===== src/rtl/multicycle_control.sv =====
// -----------------------------------------------------------------------------
// multicycle_control
//   Multi-cycle control unit for the Lapido datapath. Each instruction is walked
//   through FETCH -> DECODE -> EXEC -> (MEM) -> (WB) -> FETCH. The unit decodes
//   the class field instruction[31:29] and the operation field
//   instruction[28:24]. It drives the datapath strobes and flags illegal
//   encodings and memory timeouts with a one-cycle pulse. Every output is
//   registered and changes on the edge that enters the state it belongs to.
//
// Optional feature:
//   CONTROL_BRANCH_EN - class 110 decodes as beq/bne. When it is undefined,
//                       class 110 is illegal and branch is tied low.
//
// Ports:
//   clock        in   system clock; all state changes on the rising edge
//   reset        in   synchronous, active-high reset
//   instruction  in   instruction word; sampled only in FETCH
//   instr_valid  in   instruction present; sampled only in FETCH
//   mem_ready    in   data memory has completed the access
//   zero         in   ALU zero flag (branch feature only)
//   branch       out  take branch
//   memRead      out  memory read strobe, active-low
//   memWrite     out  memory write strobe, active-low
//   memToReg     out  select memory data for write-back
//   ALUOp        out  ALU operation
//   ALUSrc       out  1 = immediate operand, 0 = register operand
//   regWrite     out  register file write enable
//   enablePC     out  one-cycle PC advance pulse
//   irWrite      out  one-cycle instruction-register load pulse
//   illegal      out  one-cycle illegal / timeout pulse
// -----------------------------------------------------------------------------
module multicycle_control #(
    parameter int INSTR_WIDTH = 32,
    parameter int ALUOP_WIDTH = 5,
    parameter int NUM_ALU_OPS = 16,
    parameter int MEM_TIMEOUT = 15,
    parameter int ALUOP_SUB   = 1
) (
    input  logic                   clock,
    input  logic                   reset,
    input  logic [INSTR_WIDTH-1:0] instruction,
    input  logic                   instr_valid,
    input  logic                   mem_ready,
    input  logic                   zero,
    output logic                   branch,
    output logic                   memRead,
    output logic                   memWrite,
    output logic                   memToReg,
    output logic [ALUOP_WIDTH-1:0] ALUOp,
    output logic                   ALUSrc,
    output logic                   regWrite,
    output logic                   enablePC,
    output logic                   irWrite,
    output logic                   illegal
);

    typedef enum logic [2:0] {S_FETCH, S_DECODE, S_EXEC, S_MEM, S_WB} state_t;

    localparam logic [2:0] CLS_ALU = 3'b001;
    localparam logic [2:0] CLS_LIT = 3'b010;
    localparam logic [2:0] CLS_MEM = 3'b100;
    localparam logic [2:0] CLS_BR  = 3'b110;
    localparam int         CNT_W   = $clog2(MEM_TIMEOUT + 1);

    state_t                 r_state,      w_nxt_state;
    logic [7:0]             r_ir,         w_nxt_ir;       // latched instruction[31:24]
    logic [CNT_W-1:0]       r_wait_cnt,   w_nxt_wait_cnt;
    logic                   r_mem_read,   w_nxt_mem_read;
    logic                   r_mem_write,  w_nxt_mem_write;
    logic                   r_mem_to_reg, w_nxt_mem_to_reg;
    logic [ALUOP_WIDTH-1:0] r_aluop,      w_nxt_aluop;
    logic                   r_alusrc,     w_nxt_alusrc;
    logic                   r_reg_write,  w_nxt_reg_write;
    logic                   r_enable_pc,  w_nxt_enable_pc;
    logic                   r_ir_write,   w_nxt_ir_write;
    logic                   r_illegal,    w_nxt_illegal;
`ifdef CONTROL_BRANCH_EN
    logic                   r_branch,     w_nxt_branch;
`endif

    logic [2:0]             w_cls;
    logic [4:0]             w_op;
    logic                   w_is_store;
    logic                   w_is_lit;
    logic                   w_op_legal;
    logic                   w_decode_ok;
    logic [CNT_W-1:0]       w_wait_inc;
    logic                   w_unused;

    // Decode always looks at the latched copy, never the live instruction bus.
    assign w_cls      = r_ir[7:5];
    assign w_op       = r_ir[4:0];
    assign w_is_store = r_ir[0];
    assign w_is_lit   = (r_ir[1:0] == 2'b10);
    assign w_op_legal = ({27'd0, w_op} < 32'(NUM_ALU_OPS));
    assign w_wait_inc = r_wait_cnt + CNT_W'(1);

    // Only instruction[31:24] is decoded; zero matters only for branches.
    assign w_unused   = ^{instruction, zero};

    // NOTE: every signal gets a default before the case so no path can infer a latch.
    always_comb begin
        w_nxt_state      = r_state;
        w_nxt_ir         = r_ir;
        w_nxt_wait_cnt   = '0;
        w_nxt_mem_read   = 1'b1;
        w_nxt_mem_write  = 1'b1;
        w_nxt_mem_to_reg = 1'b0;
        w_nxt_aluop      = r_aluop;
        w_nxt_alusrc     = r_alusrc;
        w_nxt_reg_write  = 1'b0;
        w_nxt_enable_pc  = 1'b0;
        w_nxt_ir_write   = 1'b0;
        w_nxt_illegal    = 1'b0;
        w_decode_ok      = 1'b0;
`ifdef CONTROL_BRANCH_EN
        w_nxt_branch     = 1'b0;
`endif

        case (r_state)
            S_FETCH: begin
                if (instr_valid) begin
                    w_nxt_ir       = instruction[31:24];
                    w_nxt_ir_write = 1'b1;
                    w_nxt_state    = S_DECODE;
                end
            end

            S_DECODE: begin
                case (w_cls)
                    CLS_ALU: begin
                        if (w_op_legal) begin
                            w_decode_ok  = 1'b1;
                            w_nxt_aluop  = ALUOP_WIDTH'(w_op);
                            w_nxt_alusrc = 1'b0;
                        end
                    end
                    CLS_MEM: begin
                        w_decode_ok  = 1'b1;
                        w_nxt_aluop  = '0;
                        w_nxt_alusrc = 1'b1;
                    end
                    CLS_LIT: begin
                        if (w_is_lit) begin
                            w_decode_ok  = 1'b1;
                            w_nxt_aluop  = '0;
                            w_nxt_alusrc = 1'b1;
                        end
                    end
`ifdef CONTROL_BRANCH_EN
                    CLS_BR: begin
                        w_decode_ok  = 1'b1;
                        w_nxt_aluop  = ALUOP_WIDTH'(ALUOP_SUB);
                        w_nxt_alusrc = 1'b0;
                    end
`endif
                    default: ;
                endcase

                if (w_decode_ok) begin
                    w_nxt_state = S_EXEC;
                end else begin
                    w_nxt_state     = S_FETCH;
                    w_nxt_illegal   = 1'b1;
                    w_nxt_enable_pc = 1'b1;
                end
            end

            S_EXEC: begin
                case (w_cls)
                    CLS_MEM: begin
                        w_nxt_state = S_MEM;
                        if (w_is_store) w_nxt_mem_write = 1'b0;
                        else            w_nxt_mem_read  = 1'b0;
                    end
`ifdef CONTROL_BRANCH_EN
                    CLS_BR: begin
                        // bit24 = 0: beq, bit24 = 1: bne
                        w_nxt_state     = S_FETCH;
                        w_nxt_enable_pc = 1'b1;
                        w_nxt_branch    = w_is_store ? ~zero : zero;
                    end
`endif
                    default: begin
                        // ALU and loadlit go straight to write-back.
                        w_nxt_state     = S_WB;
                        w_nxt_reg_write = 1'b1;
                        w_nxt_enable_pc = 1'b1;
                    end
                endcase
            end

            S_MEM: begin
                // Completion is tested first so a ready on the last allowed
                // cycle still finishes the access instead of timing out.
                if (mem_ready) begin
                    w_nxt_enable_pc = 1'b1;
                    if (w_is_store) begin
                        w_nxt_state = S_FETCH;
                    end else begin
                        w_nxt_state      = S_WB;
                        w_nxt_reg_write  = 1'b1;
                        w_nxt_mem_to_reg = 1'b1;
                    end
                end else if (w_wait_inc == CNT_W'(MEM_TIMEOUT)) begin
                    w_nxt_state     = S_FETCH;
                    w_nxt_illegal   = 1'b1;
                    w_nxt_enable_pc = 1'b1;
                end else begin
                    w_nxt_wait_cnt = w_wait_inc;
                    if (w_is_store) w_nxt_mem_write = 1'b0;
                    else            w_nxt_mem_read  = 1'b0;
                end
            end

            S_WB: begin
                w_nxt_state = S_FETCH;
            end

            default: begin
                w_nxt_state = S_FETCH;
            end
        endcase
    end

    // NOTE: sequential state uses non-blocking assignments so all registers update together.
    always_ff @(posedge clock) begin
        if (reset) begin
            r_state      <= S_FETCH;
            r_ir         <= '0;
            r_wait_cnt   <= '0;
            r_mem_read   <= 1'b1;
            r_mem_write  <= 1'b1;
            r_mem_to_reg <= 1'b0;
            r_aluop      <= '0;
            r_alusrc     <= 1'b0;
            r_reg_write  <= 1'b0;
            r_enable_pc  <= 1'b0;
            r_ir_write   <= 1'b0;
            r_illegal    <= 1'b0;
        end else begin
            r_state      <= w_nxt_state;
            r_ir         <= w_nxt_ir;
            r_wait_cnt   <= w_nxt_wait_cnt;
            r_mem_read   <= w_nxt_mem_read;
            r_mem_write  <= w_nxt_mem_write;
            r_mem_to_reg <= w_nxt_mem_to_reg;
            r_aluop      <= w_nxt_aluop;
            r_alusrc     <= w_nxt_alusrc;
            r_reg_write  <= w_nxt_reg_write;
            r_enable_pc  <= w_nxt_enable_pc;
            r_ir_write   <= w_nxt_ir_write;
            r_illegal    <= w_nxt_illegal;
        end
    end

`ifdef CONTROL_BRANCH_EN
    always_ff @(posedge clock) begin
        if (reset) r_branch <= 1'b0;
        else       r_branch <= w_nxt_branch;
    end
    assign branch = r_branch;
`else
    assign branch = 1'b0;
`endif

    assign memRead  = r_mem_read;
    assign memWrite = r_mem_write;
    assign memToReg = r_mem_to_reg;
    assign ALUOp    = r_aluop;
    assign ALUSrc   = r_alusrc;
    assign regWrite = r_reg_write;
    assign enablePC = r_enable_pc;
    assign irWrite  = r_ir_write;
    assign illegal  = r_illegal;

endmodule


===== config.mk =====
export PLATFORM = asap7
export DESIGN_NAME = multicycle_control
export DESIGN_NICKNAME = d
export VERILOG_FILES = /design/src/rtl/multicycle_control.sv
export SDC_FILE = /design/constraint.sdc
export NUM_CORES = 1
export LEC_CHECK = 0
export ABC_CLOCK_PERIOD_IN_PS = 410
export BUFFER_PORTS_ARGS = -buffer_cell BUFx2_ASAP7_75t_R
export CELL_PAD_IN_SITES_DETAIL_PLACEMENT = 0
export CELL_PAD_IN_SITES_GLOBAL_PLACEMENT = 1
export CORE_MARGIN = 2
export CORE_UTILIZATION = 39
export CORNER = WC
export DETAILED_ROUTE_END_ITERATION = 12
export PLACE_DENSITY = 0.89
export SETUP_SLACK_MARGIN = 2.0
export SYNTH_ARGS = -nofsm -noshare
export SYNTH_HDL_FRONTEND = slang
export SYNTH_SLANG_ARGS = --single-unit

===== constraint.sdc =====
# times in ps, capacitances in fF
create_clock -name clock -period 410 [get_ports clock]
set_input_delay 102.5 -clock clock [delete_from_list [all_inputs] [get_ports clock]]
set_output_delay 102.5 -clock clock [all_outputs]
set_load 10 [all_outputs]

==> results_dict.tcl, run 1 <==
set metrics [dict create \
    status "completed" \
    gp_congestion 0.496 \
    postCtsHoldBufs 0 \
    finalMaxSlewViolations 0 \
    worstSetupPathType "reg2reg" \
    finalCritPeriodShare_pct 89.5 \
    cts.path.max_buffers 2 \
    timing.hold.ws_ps 39.7 \
    timing.setup.tns_ps 0 \
    cts_num_sinks 28 \
    power.density_cell_area_nw_per_um2 6440 \
    avgViaCountPerCell 5.32 \
    die_boundary_height_um 11.0 \
    route.m4.wl_um 17 \
    fillCellCount 260 \
    synth.avg_cell_area_um2 0.132 \
    post_cts_resize_count 0 \
    fp-row-count 25 \
    cts_inserted_buffers 3 \
    grt_overflow_total 0 \
    detail_route.wirelength.m2_um 126 \
    hold_path_end "ALUSrc" \
    arrival_ps 419 \
    antenna_cells_inserted 0 \
    ios 51 \
    power.ir.vdd_worst_uv 1430 \
    start_kind "register" \
    remaining_design_rule_violation_count 0 \
    wl_per_cell_um 1.43 \
    cts_root_buffer "BUFx2_ASAP7_75t_R" \
    worst_setup_path_end_kind "register" \
    netlist-cell-type-count 33 \
    cp_data_required_time_ps 462 \
    clock.fmax_mhz 2730 \
    multi_input_comb_area_um2 8.05 \
    final_layout_size_suffix_gt1_share_pct 34.4 \
    grt_start_max_net_pins 16 \
    worstHoldPathCells 2 \
    routed_wirelength_um 305 \
    postSynthCellCount 147 \
    final.setup_skew_ps 8.44 \
    worst-path-max-fanout 5 \
    static-leakage-power_nw 243 \
    place_hpwl_um 251 \
    rrSetupSlack_ps 43 \
    synth_area_um2 19.4 \
    yosys_warnings 1 \
    syn_nets 184 \
    critical_path.reg2reg.endpoint "ALUOp[2]" \
    drt_pass1_iterations 2 \
    antenna_left 0 \
    first_iter_violations 49 \
    die-width_um 11.0 \
    critical_path.reg2reg.startpoint "r_ir[7]" \
    htree_levels 1 \
    final_util_pct 45.3 \
    cts_tree "built" \
    start_util_pct 41.2 \
    grt_pass1_wl_um 514 \
    layout.nets 201 \
    timing.slew.headroom_pct 62.6 \
    syn_to_final_growth_pct 9.86 \
    port_buffers 24 \
    vias 1134 \
    synth-seq-cells 28 \
    synth_largest_area_cell "DFFHQNx1_ASAP7_75t_R" \
    placed_cell_area_um2 21.0 \
    globalRouteTotalUtil_pct 3.14 \
    r2r.worst_path.cells 5 \
    p_total_mw 0.137 \
    number_of_global_route_vias_before_repair 1151 \
    fin_area_um2 21.3 \
    die-area_um2 122 \
    synth_top_area_share_pct 42.1 \
    synth-seq-area-share_pct 42.1 \
    sequential_cell_area_um2 8.16 \
    period_needed_ps 367 \
    total_length_of_routed_m3_wires_um 137 \
    synthTopCellsByArea "DFFHQNx1_ASAP7_75t_R, INVx1_ASAP7_75t_R, AO21x1_ASAP7_75t_R" \
    timing.final.hold_violations 0 \
    timing.hold.worst.class "in2reg" \
    timing_worst_slew_pin_value_ps 120 \
    hold_path.startpoint "reset" \
    rsz0062_at_grt "no" \
    clkLatencyLatePin_ps 76 \
    postCtsSetupRepairBufs 0 \
    fp.coreArea_um2 47.0 \
    count_of_endpoints_failing_setup_in_the_final_report 0 \
    cts.clk_slew.worst_paths_ps 70 \
    max_cap_violations 0 \
]
[layout make-up]
type	count	area share, %
clock buffer	4	1.58
inverter	27	5.62
multi-input combinational	75	37.8
sequential	28	38.4
tap	50	6.85
tie	1	0.205
timing repair buffer	28	9.59
[cell usage in the layout, fill, tap and decap left out, drive strengths merged, types with 3 or more instances in the layout]
master,n
OA211,8
DFFHQN,28
NAND2,8
AND3,12
OAI22,4
AND2,5
AO21,12
OR3,3
XOR2,3
BUF,32
AND4,5
INV,27
[worst max-delay path: stages, from the launching register on]
cell	delay, ps
DFFHQNx1_ASAP7_75t_R	106
INVx1_ASAP7_75t_R	29
AND3x2_ASAP7_75t_R	39
OR3x1_ASAP7_75t_R	64
AO21x1_ASAP7_75t_R	73
OAI22x1_ASAP7_75t_R	31
[where the power goes]
| part | internal, mW | switching (mW) |
|---|---|---|
| Sequential | 0.0702 | 0.00333 |
| Combinational | 0.0154 | 0.0207 |
| Clock | 0.00939 | 0.0178 |
[kinds of logic (layout without fill, tap and decap cells)]
logic type,Yosys count,after routing,share of synthesized area (%)
simple gates,41,41,20.3
compound gates,31,31,18.7
xor+xnor,3,3,2.48
other cells,1,1,0.226
flops,28,28,42.1
buf+inv,43,59,16.1
[how the worst max path moves through the flow]
stage | start | end
final | r_ir[7] | ALUOp[2]
after global routing | r_ir[7] | ALUOp[3]
after CTS | ALUOp[4] | ALUOp[4]
after detailed placement | r_ir[6] | ALUOp[1]
after global placement | r_ir[6] | ALUOp[2]
after floorplan | r_state[1] | r_ir[3]
[metrics by stage]
stage | std cells | setup WS, ps
floorplan | 147 | 77.7
global placement | 209 | 59.6
detailed placement | 209 | 57.3
CTS | 213 | 40.8
global route | 213 | 30.5
finish | 213 | 43.2
[synth_stat cells (all sizes together)]
| library cell | instances |
|---|---|
| DFFHQN | 28 |
| INV | 27 |
| BUF | 16 |
| AND3 | 12 |
| AO21 | 12 |
| NAND2 | 8 |
| OA211 | 8 |
| AND2 | 5 |
| AND4 | 5 |
| OAI22 | 4 |
| OR3 | 3 |
| XOR2 | 3 |
| NOR2 | 2 |
| OAI21 | 2 |
| OR2 | 2 |
| OR4 | 2 |
| AND5 | 1 |
| AO32 | 1 |
| AOI211 | 1 |
| AOI21 | 1 |
| AOI221 | 1 |
| NAND3 | 1 |
| OA31 | 1 |
| TIELO | 1 |
[routing by layer]
layer  part of all wire [%]  GRT usage, %  up-vias
M1                        -             -      509
M2                       41          6.62      567
M3                       45          5.79       42
M4                      5.6          1.04       16
M5                      7.5          1.98        0
M6                        0             0        0
M7                        0             0        -
[flip-flops by register name, indices dropped and copies added (netlist names)]
name / flops
r_ir: 8
ALUOp: 5
r_wait_cnt: 4
r_state: 3
ALUSrc: 1
enablePC: 1
illegal: 1
irWrite: 1
memRead: 1
memToReg: 1
memWrite: 1
regWrite: 1
Note: power is estimated with default switching activity, not from simulation.
==> inputs of run 2 (changes only) <==
--- a/config.mk
+++ b/config.mk
@@ -10,10 +10,10 @@
 export CELL_PAD_IN_SITES_DETAIL_PLACEMENT = 0
 export CELL_PAD_IN_SITES_GLOBAL_PLACEMENT = 1
 export CORE_MARGIN = 2
-export CORE_UTILIZATION = 39
+export CORE_UTILIZATION = 25
 export CORNER = WC
 export DETAILED_ROUTE_END_ITERATION = 12
-export PLACE_DENSITY = 0.89
+export PLACE_DENSITY = 0.65
 export SETUP_SLACK_MARGIN = 2.0
 export SYNTH_ARGS = -nofsm -noshare
 export SYNTH_HDL_FRONTEND = slang
==> results_dict.tcl, run 2 (same netlist as run 1, synthesis figures left out) <==
set metrics [dict create \
    highest_layer "M5" \
    cts.clk_slew.worst_paths_ps 72 \
    period_needed_ps 368 \
    detail_route.wirelength.m2_um 137 \
    timing.setup.tns_ps 0 \
    timing.final.ws_setup_ps 41.9 \
    timing_worst_slew_pin_value_ps 109 \
    route.m4.wl_um 27 \
    max_cap_violations 0 \
    placed_cell_area_um2 21.4 \
    grt_pass1_wl_um 555 \
    final_layout_size_suffix_gt1_share_pct 34.8 \
    postCtsHoldBufs 0 \
    antenna_left 0 \
    placement.setup.worst_slack_ps 54.2 \
    final.setup_skew_ps 7.56 \
    first_iter_violations 50 \
    routed_wirelength_um 336 \
    layout.nets 202 \
    fillCellCount 402 \
    start_kind "register" \
    r2r.worst_path.cells 5 \
    die_boundary_height_um 12.8 \
    wl_per_cell_um 1.47 \
    final_cell_mix "BUFx2_ASAP7_75t_R, DFFHQNx1_ASAP7_75t_R, INVx1_ASAP7_75t_R" \
    ios 51 \
    drt_pass1_iterations 2 \
    power.ir.vdd_worst_uv 1340 \
    clkLatencyLatePin_ps 77 \
    grt_overflow_total 0 \
    cts_inserted_buffers 3 \
    antenna_cells_inserted 0 \
    cp_data_required_time_ps 308 \
    post_cts_resize_count 0 \
    gp_congestion 0.531 \
    count_of_endpoints_failing_setup_in_the_final_report 0 \
    worst-path-max-fanout 2 \
    place_hpwl_um 271 \
    fp-row-count 32 \
    placed_cells 224 \
    fin_area_um2 21.8 \
    worst_setup_path_end_kind "primary output" \
    cts_tree "built" \
    finalCritPeriodShare_pct 89.8 \
    start_util_pct 25.6 \
    number_of_global_route_vias_before_repair 1182 \
    cts.path.max_buffers 2 \
    timing.slew.headroom_pct 66.0 \
    syn_to_final_growth_pct 12.3 \
    grt_start_max_net_pins 16 \
    globalRouteTotalUtil_pct 2.57 \
    p_total_mw 0.139 \
    timing.hold.ws_ps 37.3 \
    static-leakage-power_nw 244 \
    commonest_non_fill_non_tap_cell_in_the_layout "BUFx2_ASAP7_75t_R" \
    timing.hold.worst.class "in2reg" \
    clock.fmax_mhz 2720 \
    regMostFlops "r_ir" \
    worstHoldPathCells 2 \
    die-width_um 12.8 \
    postCtsSetupRepairBufs 0 \
    timing.final.hold_violations 0 \
    die-area_um2 164 \
    final_util_pct 28.8 \
    remaining_design_rule_violation_count 0 \
    largest_register_ffs 8 \
    port_buffers 24 \
    cts_root_buffer "BUFx2_ASAP7_75t_R" \
    worstSetupPathType "reg2out" \
    finalMaxSlewViolations 0 \
    finalNonFillerCells 228 \
    power.density_cell_area_nw_per_um2 6370 \
    avgViaCountPerCell 5.25 \
    arrival_ps 266 \
    vias 1198 \
    cts_num_sinks 28 \
    htree_levels 1 \
    total_length_of_routed_m3_wires_um 146 \
    status "completed" \
    fp.coreArea_um2 75.6 \
    rsz0062_at_grt "no" \
]
## run 2: cell count changes in the layout (fill, tap and decap cells not counted), sizes merged
cell and change:
BUF +1
## run 2: power breakdown
group          switching, mW  total [mW]  internal [mW]  leakage [nW]
Sequential           0.00339      0.0737         0.0702          75.4
Combinational         0.0210      0.0370         0.0159           164
Clock                 0.0186      0.0280        0.00940          4.71
Total                 0.0430       0.139         0.0955           244
## run 2: worst max-delay path, stage by stage (launching register included)
cell                  delay [ps]
DFFHQNx1_ASAP7_75t_R         108
INVx1_ASAP7_75t_R             20
BUFx2_ASAP7_75t_R             60
## run 2: final timing paths
check / slack [ps] / startpoint / endpoint
hold / removal: 37 / reset / ALUSrc
setup reg to reg: 49 / r_ir[6] / ALUOp[2]
setup / recovery: 42 / ALUOp[4] / ALUOp[4]
hold reg to reg: 75 / ALUOp[0] / ALUOp[0]
## run 2: final cells by class
class	instances	area [um^2]	area share [%]
Sequential cell	28	8.16	37.5
Tap cell	64	1.87	8.57
Clock buffer	4	0.335	1.54
Inverter	27	1.20	5.49
Multi-Input combinational cell	75	8.05	37.0
Timing Repair Buffer	29	2.11	9.71
Tie cell	1	0.0437	0.201
## run 2: metal layers
layer	vias to the layer above	global-route usage [%]
M1	511	-
M2	635	5.52
M3	36	4.52
M4	16	0.942
M5	0	1.66
M6	0	0
M7	-	0
==> inputs of run 3 (changes only) <==
--- a/config.mk
+++ b/config.mk
@@ -13,7 +13,7 @@
 export CORE_UTILIZATION = 25
 export CORNER = WC
 export DETAILED_ROUTE_END_ITERATION = 12
-export PLACE_DENSITY = 0.65
+export PLACE_DENSITY_LB_ADDON = 0.05
 export SETUP_SLACK_MARGIN = 2.0
 export SYNTH_ARGS = -nofsm -noshare
 export SYNTH_HDL_FRONTEND = slang
==> results_dict.tcl, run 3 (same netlist as run 1, synthesis figures left out) <==
set metrics [dict create \
    status "completed" \
    antenna_left 0 \
    grt_start_max_net_pins 17 \
    placed_cell_area_um2 21.4 \
    static-leakage-power_nw 243 \
    timing.setup.tns_ps 0 \
    routed_wirelength_um 359 \
    total_switching_power_mw 0.0446 \
    timing_worst_slew_pin_value_ps 111 \
    start_kind "register" \
    count_of_endpoints_failing_setup_in_the_final_report 0 \
    rsz0062_at_grt "no" \
    timing.hold.worst.class "in2reg" \
    largest_register_ffs 8 \
    worstSetupPathType "reg2out" \
    cts_inserted_buffers 3 \
    finalMaxSlewViolations 0 \
    period_needed_ps 372 \
    seqPwrFrac_pct 53.6 \
    antenna_cells_inserted 0 \
    ios 51 \
    fp.coreArea_um2 75.6 \
    grt_pass1_wl_um 563 \
    postCtsHoldBufs 0 \
    vias 1186 \
    fp-row-count 32 \
    regMostFlops "r_ir" \
    worst-path-max-fanout 2 \
    port_buffers 24 \
    fin_area_um2 21.7 \
    power.ir.vdd_worst_uv 1300 \
    commonest_non_fill_non_tap_cell_in_the_layout "BUFx2_ASAP7_75t_R" \
    arrival_ps 270 \
    post_cts_resize_count 0 \
    clock.fmax_mhz 2690 \
    cts.path.max_buffers 2 \
    max_cap_violations 0 \
    avgViaCountPerCell 5.20 \
    die-area_um2 164 \
    remaining_design_rule_violation_count 0 \
    finalCritPeriodShare_pct 90.8 \
    drt_pass1_iterations 2 \
    power.combinational.fraction_pct 26.9 \
    internal_power_mw 0.0930 \
    place_hpwl_um 287 \
    syn_to_final_growth_pct 12.1 \
    timing.final.hold_violations 0 \
    number_of_global_route_vias_before_repair 1095 \
    final_cell_mix "BUFx2_ASAP7_75t_R, DFFHQNx1_ASAP7_75t_R, INVx1_ASAP7_75t_R" \
    worst_setup_path_end_kind "primary output" \
    cts_tree "built" \
    start_util_pct 25.6 \
    globalRouteTotalUtil_pct 2.69 \
    clock_power_share_pct 19.5 \
    cts_num_sinks 28 \
    final.setup_skew_ps 8.60 \
    cts_root_buffer "BUFx2_ASAP7_75t_R" \
    htree_levels 1 \
    layout.nets 202 \
    gp_congestion 0.512 \
    wl_per_cell_um 1.57 \
    p_total_mw 0.138 \
    die-width_um 12.8 \
    die_boundary_height_um 12.8 \
    clkLatencyLatePin_ps 79 \
    cts.clk_slew.worst_paths_ps 78 \
    sw_ratio_pct 32.4 \
    power.density_cell_area_nw_per_um2 6350 \
    timing.slew.headroom_pct 65.5 \
    first_iter_violations 33 \
    cp_data_required_time_ps 308 \
    grt_overflow_total 0 \
    final_layout_size_suffix_gt1_share_pct 34.8 \
    postCtsSetupRepairBufs 0 \
]
[run 3: changes by cell type in the layout (fill, tap and decap cells not counted)]
| cell | delta |
|---|---|
| BUFx4f_ASAP7_75t_R | -1 |
| INVx3_ASAP7_75t_R | +1 |
[run 3: stage by stage]
| step | util, % | setup WS [ps] | std cells | hold WS, ps |
|---|---|---|---|---|
| 4_1_cts | 28.7 | 32.2 | 228 | 30.4 |
| 3_3_place_gp | 28.4 | 51.6 | 224 | 77.0 |
| 5_1_grt | 28.7 | 22.3 | 228 | 28.9 |
| 2_1_floorplan | - | 77.7 | 147 | 74.3 |
| 3_5_place_dp | 28.4 | 51.0 | 224 | 78.2 |
| 6_report | 28.7 | 37.9 | 228 | 33.2 |
[run 3: metal layers]
layer	GRT usage (%)	wire, um
M5	1.19	18
M4	1.18	28
M7	0	0
M6	0	0
M2	6.22	157
M3	4.63	155
[run 3: worst max-delay path, stage by stage, from the launching register on]
cell                  delay, ps
DFFHQNx1_ASAP7_75t_R        110
INVx1_ASAP7_75t_R            20
BUFx2_ASAP7_75t_R            60
[run 3: worst paths after layout]
path	end	cells past startpoint	start	slack (ps)
setup / recovery	ALUOp[4]	2	ALUOp[4]	38
hold reg to reg	ALUOp[1]	1	r_ir[1]	75
hold / removal	ALUSrc	2	reset	33
setup reg to reg	ALUOp[3]	5	r_ir[6]	47
[run 3: cell type report]
type / instances / area, um^2
tap: 64 / 1.87
fill: 390 / 53.9
clock buffer: 3 / 0.219
inverter: 27 / 1.20
clock inverter: 1 / 0.0729
tie: 1 / 0.0437
timing repair buffer: 29 / 2.11
sequential: 28 / 8.16
multi-input combinational: 75 / 8.05
[run 3: power groups by stage]
stage	Sequential, mW	Clock (mW)	Combinational (mW)
after floorplan	0.0761	0	0.0383
after global placement	0.0767	0	0.0374
after detailed placement	0.0766	0	0.0373
after CTS	0.0741	0.0283	0.0374
after global routing	0.0745	0.0296	0.0392
final	0.0739	0.0269	0.0371
